**config.mk**
```make
export PLATFORM = asap7
export DESIGN_NAME = lns_lut_arbiter
export DESIGN_NICKNAME = d
export VERILOG_FILES = /design/src/rtl/lns_lut_arbiter.sv
export SDC_FILE = /design/constraint.sdc
export NUM_CORES = 1
export LEC_CHECK = 0
export BUFFER_PORTS_ARGS = -buffer_cell BUFx4_ASAP7_75t_R
export CAP_MARGIN = 20
export CORE_UTILIZATION = 51
export CORNER = TC
export CTS_BUF_LIST = BUFx8_ASAP7_75t_R
export CTS_CLUSTER_DIAMETER = 40
export DETAILED_ROUTE_END_ITERATION = 16
export PLACE_DENSITY = 0.88
export SLEW_MARGIN = 20
export SYNTH_ARGS = -nofsm -noshare
export SYNTH_HDL_FRONTEND = slang
export SYNTH_SLANG_ARGS = --single-unit
```
**constraint.sdc**
```tcl
# times in ps, capacitances in fF
create_clock -name clk -period 280 [get_ports clk]
set_input_delay 14 -clock clk [delete_from_list [all_inputs] [get_ports clk]]
set_output_delay 14 -clock clk [all_outputs]
set_load 0.5 [all_outputs]
```
**src/rtl/lns_lut_arbiter.sv**
```systemverilog
// Two-requester arbiter in front of a shared combinational Gaussian-log LUT (F_3/F_4).
// Round-robin priority, one-cycle registered responses, saturating conflict counter.
module lns_lut_arbiter #(
  parameter int PRIO_INIT = 0,
  parameter int CNT_W     = 8
) (
  input  logic                    clk,
  input  logic                    n_rst,
  input  logic [1:0]              req_valid,
  output logic [1:0]              req_ready,
  input  logic [1:0]              req_sel,
  input  logic [5:0]              req_z0,
  input  logic [5:0]              req_z1,
  output logic                    lut_sel,
  output logic [5:0]              lut_z,
  input  logic signed [10:0]      lut_out,
  output logic [1:0]              rsp_valid,
  input  logic [1:0]              rsp_ready,
  output logic signed [10:0]      rsp_data0,
  output logic signed [10:0]      rsp_data1,
  output logic [CNT_W-1:0]        conflict_cnt,
  output logic                    busy
);

  logic                   ptr_q, ptr_d;
  logic [1:0]             rsp_valid_q, rsp_valid_d;
  logic signed [10:0]     rsp_data0_q, rsp_data0_d;
  logic signed [10:0]     rsp_data1_q, rsp_data1_d;
  logic [CNT_W-1:0]       cnt_q, cnt_d;

  logic [1:0]             elig;
  logic [1:0]             grant;
  logic                   g_sel;
  logic [5:0]             g_z;

  // A requester whose previous result is still unread cannot be granted.
  assign elig = req_valid & (~rsp_valid_q | rsp_ready);

  always_comb begin
    grant = elig;
    if (elig == 2'b11) grant = ptr_q ? 2'b10 : 2'b01;

    g_sel = 1'b0;
    g_z   = '0;
    if (grant[0]) begin
      g_sel = req_sel[0];
      g_z   = req_z0;
    end else if (grant[1]) begin
      g_sel = req_sel[1];
      g_z   = req_z1;
    end
  end

  assign req_ready = grant;
  assign lut_sel   = g_sel;
  // The coarse table has only 32 entries, so the top index bit is forced low.
  assign lut_z     = g_sel ? g_z : {1'b0, g_z[4:0]};

  always_comb begin
    ptr_d       = ptr_q;
    rsp_valid_d = rsp_valid_q;
    rsp_data0_d = rsp_data0_q;
    rsp_data1_d = rsp_data1_q;
    cnt_d       = cnt_q;

    if (grant[0]) ptr_d = 1'b1;
    if (grant[1]) ptr_d = 1'b0;

    if (grant[0]) begin
      rsp_valid_d[0] = 1'b1;
      rsp_data0_d    = lut_out;
    end else if (rsp_ready[0]) begin
      rsp_valid_d[0] = 1'b0;
    end

    if (grant[1]) begin
      rsp_valid_d[1] = 1'b1;
      rsp_data1_d    = lut_out;
    end else if (rsp_ready[1]) begin
      rsp_valid_d[1] = 1'b0;
    end

    if (elig == 2'b11 && cnt_q != {CNT_W{1'b1}}) cnt_d = cnt_q + 1'b1;
  end

  always_ff @(posedge clk or negedge n_rst) begin
    if (!n_rst) begin
      ptr_q       <= PRIO_INIT[0];
      rsp_valid_q <= 2'b00;
      rsp_data0_q <= '0;
      rsp_data1_q <= '0;
      cnt_q       <= '0;
    end else begin
      ptr_q       <= ptr_d;
      rsp_valid_q <= rsp_valid_d;
      rsp_data0_q <= rsp_data0_d;
      rsp_data1_q <= rsp_data1_d;
      cnt_q       <= cnt_d;
    end
  end

  assign rsp_valid    = rsp_valid_q;
  assign rsp_data0    = rsp_data0_q;
  assign rsp_data1    = rsp_data1_q;
  assign conflict_cnt = cnt_q;
  assign busy         = (|req_valid) | (|rsp_valid_q);

endmodule
```
**asap7_excerpts/config.mk**
```make
# Excerpt of asap7/config.mk
# The design's config.mk overrides what is set with ?=.
export DONT_USE_CELLS          = *x1p*_ASAP7* *xp*_ASAP7*
export DONT_USE_CELLS          += SDF* ICG*
export IO_PLACER_H             ?= M4
export IO_PLACER_V             ?= M5
export PLACE_DENSITY ?= 0.60
export MIN_ROUTING_LAYER       ?= M2
export MIN_CLK_ROUTING_LAYER   ?= M4
export MAX_ROUTING_LAYER       ?= M7
```
**asap7_excerpts/tech.lef**
```lef
# Excerpt of asap7/lef/asap7_tech_1x_201209.lef
LAYER M1
  TYPE ROUTING ;
  DIRECTION VERTICAL ;
  PITCH 0.036 ;
  WIDTH 0.018 ;
END M1
LAYER M2
  TYPE ROUTING ;
  DIRECTION HORIZONTAL ;
  WIDTH 0.018 ;
  PITCH 0.045 0.036 ;
END M2
LAYER M3
  TYPE ROUTING ;
  DIRECTION VERTICAL ;
  PITCH 0.036 ;
  WIDTH 0.018 ;
END M3
LAYER M4
  TYPE ROUTING ;
  DIRECTION HORIZONTAL ;
  PITCH 0.048 ;
  WIDTH 0.024 ;
END M4
LAYER M5
  TYPE ROUTING ;
  DIRECTION VERTICAL ;
  PITCH 0.048 ;
  WIDTH 0.024 ;
END M5
LAYER M6
  TYPE ROUTING ;
  DIRECTION HORIZONTAL ;
  PITCH 0.064 ;
  WIDTH 0.032 ;
END M6
LAYER M7
  TYPE ROUTING ;
  DIRECTION VERTICAL ;
  PITCH 0.064 ;
  WIDTH 0.032 ;
  TYPE ROUTING ;
  DIRECTION VERTICAL ;
END M7
# Excerpt of asap7/lef/asap7sc7p5t_28_R_1x_220121a.lef
SITE asap7sc7p5t
  CLASS CORE ;
  SIZE 0.054 BY 0.270 ;
END asap7sc7p5t
```
**asap7_excerpts/setRC.tcl**
```tcl
# Excerpt of asap7/setRC.tcl
# kohm/um and fF/um, for estimates until the routed wires are extracted.
set_layer_rc -layer M2 -resistance 4.62311E-02 -capacitance 1.84542E-01
set_layer_rc -layer M3 -resistance 3.63251E-02 -capacitance 1.53955E-01
set_layer_rc -layer M4 -resistance 2.03083E-02 -capacitance 1.89434E-01
set_layer_rc -layer M5 -resistance 1.93005E-02 -capacitance 1.71593E-01
set_layer_rc -layer M6 -resistance 1.18619E-02 -capacitance 1.76146E-01
set_layer_rc -layer M7 -resistance 1.25311E-02 -capacitance 1.47030E-01
set_wire_rc -signal -resistance 3.23151E-02 -capacitance 1.73323E-01
set_wire_rc -clock -resistance 5.13971E-02 -capacitance 1.44549E-01
```
**asap7_excerpts/cells.lib**
```liberty
/* Parts of the Liberty data used for synthesis and timing (excerpt, values as in the source).
   Cells: for some kinds of gate, the type with the most instances after synthesis of run 1. Some
   cells of the worst setup path after layout of run 1 are included. Some of that path's arcs have
   their delay table, in full. Units and nominal conditions, the same in each file, are given once.
   Everything else is left out. */
/* asap7/lib/NLDM/asap7sc7p5t_AO_RVT_TT_nldm_211120.lib.gz */
library (asap7sc7p5t_AO_RVT_TT_nldm_211120) {
  delay_model : table_lookup;
  capacitive_load_unit (1,ff);
  leakage_power_unit : "1pW";
  time_unit : "1ps";
  voltage_unit : "1V";
  nom_temperature : 25;
  nom_voltage : 0.7;
  operating_conditions (PVT_0P7V_25C) {
    process : 1;
    temperature : 25;
    voltage : 0.7;
  }
  cell (AO21x1_ASAP7_75t_R) {
    area : 0.08748;
    leakage_power () {
      value : 121.333;
    }
    pin (Y) {
      direction : output;
      function : "(A1 * A2) + (B)";
      max_capacitance : 46.08;
    }
    pin (A1) {
      direction : input;
      capacitance : 0.556025;
      rise_capacitance : 0.556025;
      fall_capacitance : 0.547479;
    }
    pin (A2) {
      direction : input;
      capacitance : 0.57002;
      rise_capacitance : 0.57002;
      fall_capacitance : 0.56961;
    }
    pin (B) {
      direction : input;
      capacitance : 0.570737;
      rise_capacitance : 0.56451;
      fall_capacitance : 0.570737;
    }
  }
}
/* asap7/lib/NLDM/asap7sc7p5t_INVBUF_RVT_TT_nldm_220122.lib.gz */
library (asap7sc7p5t_INVBUF_RVT_TT_nldm_211120) {
  lu_table_template (delay_template_7x7_x1) {
    variable_1 : input_net_transition;
    variable_2 : total_output_net_capacitance;
  }
  cell (BUFx2_ASAP7_75t_R) {
    area : 0.0729;
    leakage_power () {
      value : 136.426;
    }
    pin (Y) {
      direction : output;
      function : "A";
      max_capacitance : 92.16;
    }
    pin (A) {
      direction : input;
      capacitance : 0.534279;
      rise_capacitance : 0.534279;
      fall_capacitance : 0.53423;
    }
  }
  cell (BUFx4_ASAP7_75t_R) {
    area : 0.10206;
    pin (Y) {
      direction : output;
      function : "A";
      max_capacitance : 184.32;
      timing () {
        related_pin : "A";
        timing_sense : positive_unate;
        timing_type : combinational;
        cell_fall (delay_template_7x7_x1) {
          index_1 ("5, 10, 20, 40, 80, 160, 320");
          index_2 ("2.88, 5.76, 11.52, 23.04, 46.08, 92.16, 184.32");
          values ( \
            "26.2343, 29.8807, 35.8191, 46.0612, 65.2762, 102.994, 178.149", \
            "27.8941, 31.5193, 37.4587, 47.7371, 66.9636, 104.715, 179.896", \
            "31.4725, 35.1102, 41.0524, 51.3385, 70.5737, 108.308, 183.491", \
            "38.9116, 42.5448, 48.4766, 58.6905, 77.8623, 115.406, 190.55", \
            "50.9699, 54.8296, 60.9802, 71.3553, 90.5755, 128.231, 203.381", \
            "67.451, 71.7564, 78.3801, 89.2315, 108.58, 146.122, 221.033", \
            "89.6679, 94.5543, 101.947, 113.531, 133.21, 170.792, 245.969" \
          );
        }
      }
    }
    pin (A) {
      direction : input;
      capacitance : 0.538751;
      rise_capacitance : 0.538751;
      fall_capacitance : 0.538594;
    }
  }
  cell (INVx1_ASAP7_75t_R) {
    area : 0.04374;
    leakage_power () {
      value : 51.1588;
    }
    pin (Y) {
      direction : output;
      function : "!A";
      max_capacitance : 46.08;
    }
    pin (A) {
      direction : input;
      capacitance : 0.619928;
      rise_capacitance : 0.619928;
      fall_capacitance : 0.619647;
    }
  }
}
/* asap7/lib/NLDM/asap7sc7p5t_OA_RVT_TT_nldm_211120.lib.gz */
library (asap7sc7p5t_OA_RVT_TT_nldm_211120) {
  lu_table_template (delay_template_7x7_x1) {
    variable_1 : input_net_transition;
    variable_2 : total_output_net_capacitance;
  }
  cell (OAI21x1_ASAP7_75t_R) {
    area : 0.11664;
    pin (Y) {
      direction : output;
      function : "(!A1 * !A2) + (!B)";
      max_capacitance : 46.08;
      timing () {
        related_pin : "A2";
        timing_sense : negative_unate;
        timing_type : combinational;
        cell_fall (delay_template_7x7_x1) {
          index_1 ("5, 10, 20, 40, 80, 160, 320");
          index_2 ("0.72, 1.44, 2.88, 5.76, 11.52, 23.04, 46.08");
          values ( \
            "7.93771, 10.0274, 14.1564, 22.3488, 38.6922, 71.3622, 136.674", \
            "9.15038, 11.2579, 15.4091, 23.6117, 39.9646, 72.624, 137.934", \
            "11.1191, 13.4981, 17.8524, 26.0543, 42.4635, 75.1129, 140.378", \
            "14.0621, 16.9359, 21.9755, 30.9006, 47.2554, 79.7916, 145.194", \
            "17.9028, 21.7487, 28.0838, 38.6772, 56.7831, 89.4328, 155.082", \
            "22.6691, 27.8013, 36.4449, 50.1675, 72.1214, 108.749, 174.267", \
            "28.2211, 35.3071, 47.0391, 65.5644, 94.2023, 138.655, 212.516" \
          );
        }
      }
    }
    pin (A1) {
      direction : input;
      capacitance : 1.1124;
      rise_capacitance : 1.1124;
      fall_capacitance : 1.09705;
    }
    pin (A2) {
      direction : input;
      capacitance : 0.952497;
      rise_capacitance : 0.952497;
      fall_capacitance : 0.952422;
    }
    pin (B) {
      direction : input;
      capacitance : 1.25069;
      rise_capacitance : 1.24855;
      fall_capacitance : 1.25069;
    }
  }
}
/* asap7/lib/NLDM/asap7sc7p5t_SEQ_RVT_TT_nldm_220123.lib */
library (asap7sc7p5t_SEQ_RVT_TT_nldm_220123) {
  lu_table_template (delay_template_7x7) {
    variable_1 : input_net_transition;
    variable_2 : total_output_net_capacitance;
  }
  cell (DFFASRHQNx1_ASAP7_75t_R) {
    area : 0.37908;
    leakage_power () {
      value : 288.555;
    }
    pin (QN) {
      direction : output;
      function : "IQN";
      max_capacitance : 46.08;
      timing () {
        related_pin : "CLK";
        timing_sense : non_unate;
        timing_type : rising_edge;
        cell_rise (delay_template_7x7) {
          index_1 ("5, 10, 20, 40, 80, 160, 320");
          index_2 ("0.72, 1.44, 2.88, 5.76, 11.52, 23.04, 46.08");
          values ( \
            "51.286, 56.4726, 65.0016, 79.1087, 103.387, 149.391, 240.437", \
            "53.0107, 58.1956, 66.7304, 80.8384, 105.117, 151.12, 242.151", \
            "56.3661, 61.5683, 70.0939, 84.197, 108.496, 154.343, 245.679", \
            "61.9452, 67.1315, 75.668, 89.7751, 114.05, 160.054, 251.087", \
            "69.8395, 75.034, 83.5705, 97.6775, 121.97, 167.944, 259.157", \
            "80.5917, 85.7686, 94.3048, 108.414, 132.658, 178.637, 269.669", \
            "94.6007, 99.7828, 108.309, 122.414, 146.703, 192.672, 283.54" \
          );
        }
      }
    }
    pin (CLK) {
      direction : input;
      capacitance : 0.462899;
      rise_capacitance : 0.462899;
      fall_capacitance : 0.461096;
    }
    pin (D) {
      direction : input;
      capacitance : 0.561679;
      rise_capacitance : 0.561679;
      fall_capacitance : 0.558755;
    }
    pin (RESETN) {
      direction : input;
      capacitance : 0.73979;
      rise_capacitance : 0.73979;
      fall_capacitance : 0.737324;
    }
    pin (SETN) {
      direction : input;
      capacitance : 1.07945;
      rise_capacitance : 1.07724;
      fall_capacitance : 1.07945;
    }
    ff (IQN,IQNN) {
      clear : "!SETN";
      clocked_on : "CLK";
      next_state : "!D";
      preset : "!RESETN";
    }
  }
}
/* asap7/lib/NLDM/asap7sc7p5t_SIMPLE_RVT_TT_nldm_211120.lib.gz */
library (asap7sc7p5t_SIMPLE_RVT_TT_nldm_211120) {
  cell (NOR2x1_ASAP7_75t_R) {
    area : 0.08748;
    leakage_power () {
      value : 82.0628;
    }
    pin (Y) {
      direction : output;
      function : "(!A * !B)";
      max_capacitance : 46.08;
    }
    pin (A) {
      direction : input;
      capacitance : 1.00136;
      rise_capacitance : 0.963743;
      fall_capacitance : 1.00136;
    }
    pin (B) {
      direction : input;
      capacitance : 1.01718;
      rise_capacitance : 1.01718;
      fall_capacitance : 1.01471;
    }
  }
}
```
**Word-level counts from Yosys, hierarchy flattened**

Cells that the tools add are included.

- Register bits: 33
- Output and inout bits: 42
- Logic and storage cells: 32

- Add/subtract/negate cells: 1
- Equality and inequality tests: 2
- Mux-type cells: 13
- Bitwise logic cells: 4
- Reduce and logical (&&, ||, !) cells: 6

Operator list:

| cell | count |
|---|---|
| 6-bit two-way mux | 3 |
| 8-bit by 1-bit adder with 8-bit output (second input constant) | 1 |
| 1-bit two-way mux | 8 |
| 8-bit != test (second input constant) | 1 |
| 2-bit nonzero test | 3 |
| 2-bit two-way mux | 2 |
| 2-bit OR reduction | 2 |
| 2-bit AND | 1 |
| 2-bit equality test (second input constant) | 1 |
| 2-bit NOT | 1 |
| 2-bit OR | 1 |
| 1-bit logical AND | 1 |
| 1-bit OR | 1 |

**Logic depth before layout (Yosys ltp)**

Gate-level depths: netlist of run 1.

- Word-level depth: 8
- Gate-level depth with buffers: 5

**Worst setup path before layout of run 1**

Ideal clock, no wire load.

- Path kind: register to register
- Start point: register cnt_q[2] (netlist: conflict_cnt[2])
- End point: register cnt_q[6] (netlist: conflict_cnt[6])
- Library setup time: 7.7 ps
- Data arrival time: 227.3 ps
- Data required time: 272.3 ps
- Setup slack: 45.1 ps
- Cell stages (with the launch flop): 5
- Clock period less this slack: 234.9 ps
- Cells stage by stage: DFFASRHQNx1 -> OR5x1 -> OR4x1 -> OR3x1 -> AND2x4

- Cells in the longest elaborated chain, start to end: 2

RTL lines:

| element | RTL line | RTL |
|---|---|---|
| start: declaration | 29 | `logic [CNT_W-1:0] cnt_q, cnt_d;` |
| start signal: assignment | 98 | `cnt_q <= cnt_d;` |
| parallel branches: the longest is 2 deep, another holds 8-bit by 1-bit adder with 8-bit output | -- |  |

Several ways; the timed one is not identified.
A chain may end at the register's enable or synchronous reset.

**Worst setup path after layout of run 1**

- Start point: register rsp_valid_q[1] (netlist: rsp_valid[1])
- End point: output port lut_z[5]

- Cells in the longest elaborated chain, start to end: 8

RTL lines:

| element | RTL line | RTL |
|---|---|---|
| start: declaration | 26 | `logic [1:0] rsp_valid_q, rsp_valid_d;` |
| start signal: assignment | 95 | `rsp_valid_q <= rsp_valid_d;` |
| 2-bit NOT * | 37 | `assign elig = req_valid & (~rsp_valid_q \| rsp_ready);` |
| 2-bit OR * | 37 |  |
| 2-bit AND * | 37 |  |
| 2-bit equality test | 41 | `if (elig == 2'b11) grant = ptr_q ? 2'b10 : 2'b01;` |
| 2-bit two-way mux * | 41 |  |
| 6-bit two-way mux or 1-bit two-way mux (tied branches) | 48 | `end else if (grant[1]) begin` |
| 6-bit two-way mux or 1-bit two-way mux (tied branches) | 45 | `if (grant[0]) begin` |
| 6-bit two-way mux * | 57 | `assign lut_z = g_sel ? g_z : {1'b0, g_z[4:0]};` |
| end: declaration | 15 | `output logic [5:0] lut_z,` |

Mark *: on every way between the ends. The rest lies on a longest branch, timed or not.

**Cells and area after synthesis of run 1, for the excerpt's cell types**

Instances and area:

| library cell | count | area of all instances (um2) |
|---|---|---|
| INVx1 | 34 | 1.487 |
| DFFASRHQNx1 | 33 | 12.510 |
| AO21x1 | 25 | 2.187 |
| NOR2x1 | 25 | 2.187 |
| BUFx2 | 6 | 0.437 |
| OAI21x1 | 3 | 0.350 |
| other types (18) | 34 | 3.922 |
| all cells | 160 | 23.080 |

**Cell delays on the worst setup path of the routed design of run 1**

Extracted parasitics: loads include the wires, and delays are computed at the effective capacitance, not at the whole load.

- Path kind: register to output
- Clock arrival at the launching flip-flop: 46.1 ps

Arcs:

| library cell | timing arc | edge in and out | input wire delay (ps) | input transition (ps) | fanout | output load (fF) | cell delay (ps) | arrival at the output (ps) |
|---|---|---|---|---|---|---|---|---|
| DFFASRHQNx1 | CLK->QN | rise->rise | 0.0 | 13.6 | 3 | 2.27 | 64.3 | 110.4 |
| OAI21x1 | A2->Y | rise->fall | 0.1 | 34.2 | 5 | 3.84 | 23.6 | 134.1 |
| OA21x2 | A2->Y | fall->fall | 0.2 | 32.1 | 4 | 2.55 | 34.5 | 168.8 |
| AO21x1 | A2->Y | fall->fall | 0.2 | 15.9 | 1 | 0.56 | 21.4 | 190.4 |
| AO33x2 | B2->Y | fall->fall | 0.0 | 8.7 | 1 | 0.85 | 38.5 | 229.0 |
| BUFx4 | A->Y | fall->fall | 0.1 | 13.3 | 1 | 0.84 | 26.5 | 255.6 |

- Data arrival time: 255.7 ps
- Data required time: 266.0 ps
- Setup slack: 10.3 ps

==> metrics.yaml, run 1 <==
syn2layout_area_growth_pct: 53.3
cts.sinks: 33
p_leak_nw: 25.5
finalMaxSlewViolations: 0
syn-mean-instance-area_um2: 0.144
drive_gt1_share_pct: 38.8
fin_crit_sh_pct: 96.3
wl_per_cell_um: 1.49
ys_seq_area_share_pct: 54.2
design.die.area_um2: 76.2
setup_tns_ps: 0
ant_nets: 0
skew_ps: 1.76
die_h_um: 8.73
drc: 0
viasPerCell: 5.43
firstDrtPassIters: 3
synth_ff_type: "DFFASRHQNx1"
synth_common_cells: "34 x INVx1, 33 x DFFASRHQNx1, 25 x AO21x1, 25 x NOR2x1"
antenna_cells: 0
cts_resized: 0
powerDensity_nw_per_um2: 15300
grt_overflow: 0
num_rows: 24
rsz0062_at_grt: "no"
critPathArrivalTime_ps: 256
cts_tree: "built"
gp_congestion: 0.508
synthCells: 160
synthMostInstantiatedCell: "INVx1"
synth_top_area_share_pct: 54.2
end_kind: "output pin"
setup_ws_ps: 10.3
clkPwrFrac_pct: 20.4
first_iter_violations: 27
fillCellCount: 214
synthesis.area_um2: 23.1
holdWs_ps: 0.984
grt_usage_pct: 8.49
portBuffers: 72
grt_pass1_wl_um: 811
fin_util_pct: 81.6
synthArstFlopShare_pct: 100
max_freq_ghz: 3.71
p_switching_mw: 0.165
ioPinCount: 73
yosys.area.top_type: "DFFASRHQNx1"
relSlewSlack_pct: 56.4
clock_latency_ps: 46
power_frac_seq_pct: 40.4
place_ws_ps: 35.2
fin_nets: 316
hold_path_class: "input port to flip-flop"
synth_warnings: 1
regToRegSetupSlack_ps: 33
cp-start-kind: "flip-flop"
synth_cell_types: 24
crit_required_ps: 266
cp_max_fo: 5
fp.dieW_um: 8.73
vias: 1812
clk_path_buf_depth: 2
combPwrFrac_pct: 39.1
hpwl_um: 367
htreeDepth: 2
grt_max_degree: 34
maxCapViolations: 0
outcome: "finished, final reports clean"
ys_ff_latch: 33
timing_worst_setup_path_type: "flip-flop to output pin"
switching_share_pct: 30.4
ys_top_cells_by_area: "DFFASRHQNx1 54%, AO21x1 9.5%, NOR2x1 9.5%"
worst_pin_slew_ps: 139
finalSetupViolCount: 0
peakVddDrop_v: 0.00394
cts_root_buffer: "BUFx8"
tritoncts.num_buffers: 5
fin_crit_ps: 270
routed_wl_um: 499
grt_pass1_vias: 1756
coreArea_um2: 43.4
clk_pin_slew_worst_paths_ps: 14
hold_viol: 0
start_util_pct: 53.2
p_int_mw: 0.378
worst max-delay path, cell delays in order, from the launching register on:
cell and delay [ps]:
DFFASRHQNx1 64, OAI21x1 24, OA21x2 34, AO21x1 21, AO33x2 38, BUFx4 26
per-stage QoR:
step	instance area, um^2	power [mW]	instances
6_report	35.4	0.542	334
5_1_grt	35.4	0.562	334
4_1_cts	35.2	0.543	332
3_5_place_dp	33.0	0.426	308
3_3_place_gp	33.0	0.424	308
2_1_floorplan	24.5	0.325	192
cell families after synthesis:
kind of cell / count (synthesis) / synth area share, %
other cells: 1 / 0.190
flops: 33 / 54.2
simple gates: 38 / 15.1
buf+inv: 41 / 8.72
compound gates: 43 / 19.0
xor+xnor: 4 / 2.84
timing repair:
| action | in CTS | in global routing |
|---|---|---|
| pin swaps | 0 | 1 |
| setup buffers | 3 | 2 |
| endpoints found under the setup margin | 1 | 3 |
| hold buffers | 13 | 0 |
| hold endpoints to repair | 55 | 0 |
flip-flops by register name, summed over array words and instances, names as in the netlist:
signal	flops
ptr_q	1
rsp_data1	11
rsp_data0	11
conflict_cnt	8
rsp_valid	2
layout make-up:
class                           instances  area, um^2  share of cell area (%)
Multi-Input combinational cell         85        8.51                    24.1
Tap cell                               48        1.40                    3.96
Clock buffer                            5       0.875                    2.47
Timing Repair Buffer                   93        9.00                    25.4
Inverter                               34        1.49                    4.20
Tie cell                               33        1.44                    4.08
Sequential cell                        33        12.5                    35.4
Clock inverter                          3       0.160                   0.453
path summary, 6_finish.rpt:
check                      cells past startpoint       startpoint               to
max                                            5     rsp_valid[1]         lut_z[5]
min                                            3     rsp_ready[1]     rsp_valid[1]
max reg2reg                                    6     rsp_valid[1]     rsp_data0[8]
min reg2reg                                    1  conflict_cnt[7]  conflict_cnt[7]
max in group asynchronous                      3            n_rst            ptr_q
min in group asynchronous                      3            n_rst     rsp_data1[5]
metal layers:
metal | GRT usage [%] | wire length (um) | up-vias
M6 | 0 | 0 | 0
M3 | 17.8 | 244 | 129
M5 | 3.76 | 34 | 0
M7 | 0 | 0 | -
M4 | 3.81 | 54 | 46
M1 | - | - | 722
M2 | 16.2 | 165 | 915
power by group through the flow:
stage	Sequential, mW	Clock (mW)	Combinational, mW
2_1_floorplan	0.217	0	0.108
3_3_place_gp	0.222	0	0.202
3_5_place_dp	0.222	0	0.204
4_1_cts	0.219	0.112	0.211
5_1_grt	0.223	0.115	0.224
6_report	0.219	0.111	0.212
placed cells by master, fill, tap and decap left out, drive strengths merged:
cell	netlist	layout
XNOR2	4	4
BUF	7	98
INV	34	37
OR5	1	1
OR4	4	4
OR3	2	2
AND2	2	2
NOR2	25	25
AO33	1	1
AO21	25	25
OA21	4	4
TIEHI	1	33
DFFASRHQN	33	33
AOI22	1	1
AO22	6	6
AND4	1	1
OAI21	3	3
NAND2	2	2
AOI21	2	2
OA211	1	1
AND3	1	1
Note: power is estimated with default switching activity, not from simulation.
==> run 2: changes to the inputs <==
--- a/config.mk
+++ b/config.mk
@@ -14,2 +14,3 @@
 export DETAILED_ROUTE_END_ITERATION = 16
+export GPL_TIMING_DRIVEN = 0
 export PLACE_DENSITY = 0.88
==> constraint.sdc (replaced) <==
# times in ps, capacitances in fF
create_clock -name clk -period 280 [get_ports clk]
set_input_delay 56 -clock clk [delete_from_list [all_inputs] [get_ports clk]]
set_output_delay 56 -clock clk [all_outputs]
set_load 0.5 [all_outputs]
==> run 2 against run 1 <==
Critical path type unchanged; worst setup slack got worse by 36 ps; register-to-register slack got worse by 5 ps; sequential power about the same; global-route usage increased by 0.60 points; clock-buffer cell count increased by 2; hold slack improved by 20 ps; die area unchanged; first-iteration DRC count increased by 33%; flip-flop and latch count unchanged; the flow now finishes with violations (setup timing); clock power increased by 20%; cell area increased by 0.70%; fmax decreased by 12%.
==> metrics.yaml, run 2 (synthesized netlist as in run 1, its figures left out) <==
portBuffers: 72
hold_viol: 0
crit_required_ps: 224
routed_wl_um: 522
final_cell_mix: "64 x BUFx4, 34 x INVx1, 33 x DFFASRHQNx1, 33 x TIEHIx1"
die_h_um: 8.73
max_freq_ghz: 3.27
tritoncts.num_buffers: 5
crit_path_end: "lut_z[5]"
grt_pass1_vias: 1863
fin_util_pct: 82.1
wl_per_cell_um: 1.59
end_kind: "output pin"
skew_ps: 2.02
holdWs_ps: 21.3
multi_input_area_um2: 8.54
wl_m3_um: 264
clkPwrFrac_pct: 23.3
num_rows: 24
reg2reg_from: "rsp_valid[1]"
antenna_cells: 0
start_util_pct: 53.2
coreArea_um2: 43.4
p_int_mw: 0.405
holdBufCountCts: 0
powerDensity_nw_per_um2: 16000
peakVddDrop_v: 0.00427
vias: 1870
fin_nets: 310
cp-start-kind: "flip-flop"
rsz0062_at_grt: "yes"
setup_tns_ps: -134
htreeDepth: 2
drc: 0
drive_gt1_share_pct: 38.6
cpMaxStageDelayCell: "DFFASRHQNx1"
ioPinCount: 73
final_common_cell: "BUFx4"
critPathMaxStageDelay_ps: 61
place_ws_ps: -17.1
p_switching_mw: 0.167
ant_nets: 0
maxCapViolations: 0
startpoint: "rsp_valid[1]"
syn2layout_area_growth_pct: 54.4
grt_pass1_wl_um: 872
power_frac_seq_pct: 38.2
grt_overflow: 0
worst_pin_slew_ps: 78.7
cts_root_buffer: "BUFx8"
viasPerCell: 5.70
regToRegSetupSlack_ps: 28
setup_ws_ps: -25.6
hpwl_um: 400
timing_worst_setup_path_type: "flip-flop to output pin"
reg2regPathDepth: 7
crit_chain: "OAI21x1 > OA21x2 > AO21x1 > AO33x2 > BUFx6f"
fp.dieW_um: 8.73
outcome: "finished, violations left"
relSlewSlack_pct: 75.4
grt_usage_pct: 9.09
clock_latency_ps: 47
cts.sinks: 33
fillCellCount: 191
register_area_um2: 12.5
firstDrtPassIters: 2
wl_m2_um: 166
finalMaxSlewViolations: 0
gp_congestion: 0.508
fin_crit_sh_pct: 109
hold_path_class: "input port to async pin"
clk_path_buf_depth: 2
clk_pin_slew_worst_paths_ps: 14
cts_tree: "built"
design.die.area_um2: 76.2
grt_max_degree: 34
finalSetupViolCount: 7
total_power_mw: 0.572
cp_max_fo: 4
m4_length_um: 50
combPwrFrac_pct: 38.5
fin_crit_ps: 306
path_delay_family: "compound AO/OA/AOI/OAI gates"
failed_checks: "setup timing"
critPathArrivalTime_ps: 250
switching_share_pct: 29.3
path_depth: 5
first_iter_violations: 36
r2r-end: "rsp_data0[6]"
crit_buf_inv: 1
p_leak_nw: 26.5
run 2: cell types whose count changed in the layout (fill, tap and decap cells not counted), sizes merged:
| cell | delta |
|---|---|
| BUF | -4 |
| INV | -2 |
run 2: routing by layer:
metal  part of all wire, %  GRT usage, %
M7                       0             0
M6                       0             0
M5                     7.9          4.55
M4                     9.6          3.75
M3                      51          18.4
M2                      32          17.9
run 2: worst min path at each step:
stage | start | to | slack, ps
floorplan | n_rst | conflict_cnt[0] | 35
global placement | conflict_cnt[7] | conflict_cnt[7] | 60
detailed placement | conflict_cnt[7] | conflict_cnt[7] | 62
CTS | n_rst | rsp_data0[5] | 24
global route | n_rst | rsp_data1[5] | 21
finish | n_rst | rsp_data0[5] | 21
run 2: area by class of cell:
class	count	share of cell area [%]
Tap cell	48	3.93
Inverter	34	4.17
Multi-Input combinational cell	85	24.0
Buffer	7	2.00
Tie cell	33	4.05
Clock inverter	1	0.164
Clock buffer	7	3.44
Timing Repair Buffer	80	23.2
Sequential cell	33	35.1
run 2: power groups by stage:
stage	registers (mW)	clock network [mW]	logic, mW
after detailed placement	0.222	0	0.207
after global placement	0.221	0	0.205
after CTS	0.219	0.134	0.219
after global routing	0.221	0.139	0.232
after floorplan	0.217	0	0.108
final	0.218	0.133	0.220
run 2: timing repair:
action,in CTS,in global routing
endpoints found under the setup margin,9,9
setup buffers,6,2
pin swaps,1,0
hold endpoints to repair,0,0
gates resized for setup,16,3
run 2: stage by stage:
stage	cell area, um^2	cells
2_1_floorplan	24.5	192
3_3_place_gp	33.2	312
3_5_place_dp	33.2	312
4_1_cts	35.4	326
5_1_grt	35.6	328
6_report	35.6	328
==> run 3: changes to the inputs <==
- ABC_CLOCK_PERIOD_IN_PS: unset -> 280
- PLACE_DENSITY: 0.88 -> 0.81
==> run 3 against run 2 <==
The flow still finishes with violations (setup timing); core utilization shrank 0.71 points; die area unchanged; register-to-register slack got worse by 7 ps; critical path type unchanged; largest cell class unchanged; global-route usage is 0.43 points lower; flip-flop and latch count unchanged; cell area shrank 0.86%; critical path depth unchanged; cell count is 0.30% lower; via count is 0.86% lower; first-iteration DRC count is 47% lower; worst setup slack lost 2.3 ps; non-clock buffer count decreased by 1.
==> metrics.yaml, run 3 (synthesized netlist as in run 1, its figures left out) <==
hold_viol: 0
peakVddDrop_v: 0.00465
hpwl_um: 379
grt_max_degree: 34
grt_pass1_wl_um: 833
drc: 0
powerDensity_nw_per_um2: 15900
grt_pass1_vias: 1826
wl_per_cell_um: 1.55
outcome: "finished, violations left"
r2r-end: "conflict_cnt[4]"
maxCapViolations: 0
die_h_um: 8.73
setup_ws_ps: -27.8
clock_latency_ps: 47
tritoncts.num_buffers: 5
timing_worst_setup_path_type: "flip-flop to output pin"
fillCellCount: 208
crit_required_ps: 224
grt_usage_pct: 8.66
final_common_cell: "BUFx4"
p_switching_mw: 0.168
fin_nets: 309
cts.sinks: 33
clk_path_buf_depth: 2
max_freq_ghz: 3.25
finalSetupViolCount: 8
htreeDepth: 2
design.die.area_um2: 76.2
start_util_pct: 53.2
power_frac_seq_pct: 39.1
p_leak_nw: 26.0
regToRegSetupSlack_ps: 21
finalMaxSlewViolations: 0
vias: 1854
critPathArrivalTime_ps: 252
firstDrtPassIters: 2
hold_path_class: "input port to async pin"
syn2layout_area_growth_pct: 53.1
skew_ps: 2.01
failed_checks: "setup timing"
fin_crit_ps: 308
switching_share_pct: 30.0
reg2reg_from: "rsp_valid[1]"
ioPinCount: 73
rsz0062_at_grt: "yes"
num_rows: 24
holdBufCountCts: 0
fp.dieW_um: 8.73
first_iter_violations: 19
relSlewSlack_pct: 73.1
cp-start-kind: "flip-flop"
clkPwrFrac_pct: 22.0
drive_gt1_share_pct: 37.6
portBuffers: 72
coreArea_um2: 43.4
holdWs_ps: 19.5
cts_root_buffer: "BUFx8"
routed_wl_um: 507
viasPerCell: 5.67
reg2regPathDepth: 7
fin_crit_sh_pct: 110
end_kind: "output pin"
setup_tns_ps: -178
ant_nets: 0
combPwrFrac_pct: 39.0
p_int_mw: 0.392
antenna_cells: 0
worst_pin_slew_ps: 86.1
cp_max_fo: 5
grt_overflow: 0
fin_util_pct: 81.4
gp_congestion: 0.516
cts_tree: "built"
clk_pin_slew_worst_paths_ps: 14
final_cell_mix: "68 x BUFx4, 34 x INVx1, 33 x DFFASRHQNx1, 33 x TIEHIx1"
-- run 3: cell types whose count changed in the layout (fill, tap and decap cells not counted), sizes merged --
cell,previous run,this run
BUF,94,92
INV,35,36
-- run 3: routing by layer --
metal	up-vias	track usage [%]	routed length (um)
M1	709	-	-
M5	0	4.55	37
M7	-	0	0
M4	49	3.91	58
M6	0	0	0
M2	959	17.3	162
M3	137	16.9	249
-- run 3: area by class of cell --
class                      instances  area [um^2]  share of cell area, %
buffer                             7        0.744                   2.10
tap                               48         1.40                   3.96
clock buffer                       6         1.05                   2.97
tie                               33         1.44                   4.09
clock inverter                     2        0.117                  0.330
sequential                        33         12.5                   35.4
multi-input combinational         85         8.51                   24.1
timing repair buffer              79         8.05                   22.8
inverter                          34         1.50                   4.25
-- run 3: what timing repair did --
action,4_1_cts,5_1_grt
resized for setup,7,6
setup buffers,6,1
pin swaps,3,1
endpoints found under the setup margin,9,9
-- run 3: power by group through the flow --
stage | combinational, mW | sequential [mW] | clock (mW)
2_1_floorplan | 0.108 | 0.217 | 0
3_3_place_gp | 0.206 | 0.221 | 0
3_5_place_dp | 0.207 | 0.222 | 0
4_1_cts | 0.216 | 0.219 | 0.125
5_1_grt | 0.229 | 0.222 | 0.129
6_report | 0.218 | 0.219 | 0.123
-- run 3: through the flow --
step	power [mW]	std cells	setup WS [ps]	instance area [um^2]
2_1_floorplan	0.325	192	34.7	24.5
3_3_place_gp	0.427	312	-15.7	33.2
3_5_place_dp	0.429	312	-16.6	33.2
4_1_cts	0.560	326	-24.2	35.1
5_1_grt	0.580	327	-36.0	35.3
6_report	0.560	327	-27.8	35.3
-- run 3: critical path: stages, from the launching register on --
cell	delay, ps
DFFASRHQNx1	63
OAI21x1	21
OA21x2	36
AO21x1	25
AO33x2	40
BUFx6f	18
-- run 3: worst max-delay path by stage --
stage,startpoint,endpoint,slack [ps],cells past startpoint
global route,rsp_valid[1],lut_z[1],-36,5
finish,rsp_valid[1],lut_z[5],-28,5
CTS,rsp_valid[1],lut_z[3],-24,5
global placement,rsp_ready[1],lut_z[5],-16,6
floorplan,rsp_valid[1],lut_z[5],35,4
detailed placement,rsp_ready[1],lut_z[5],-17,6
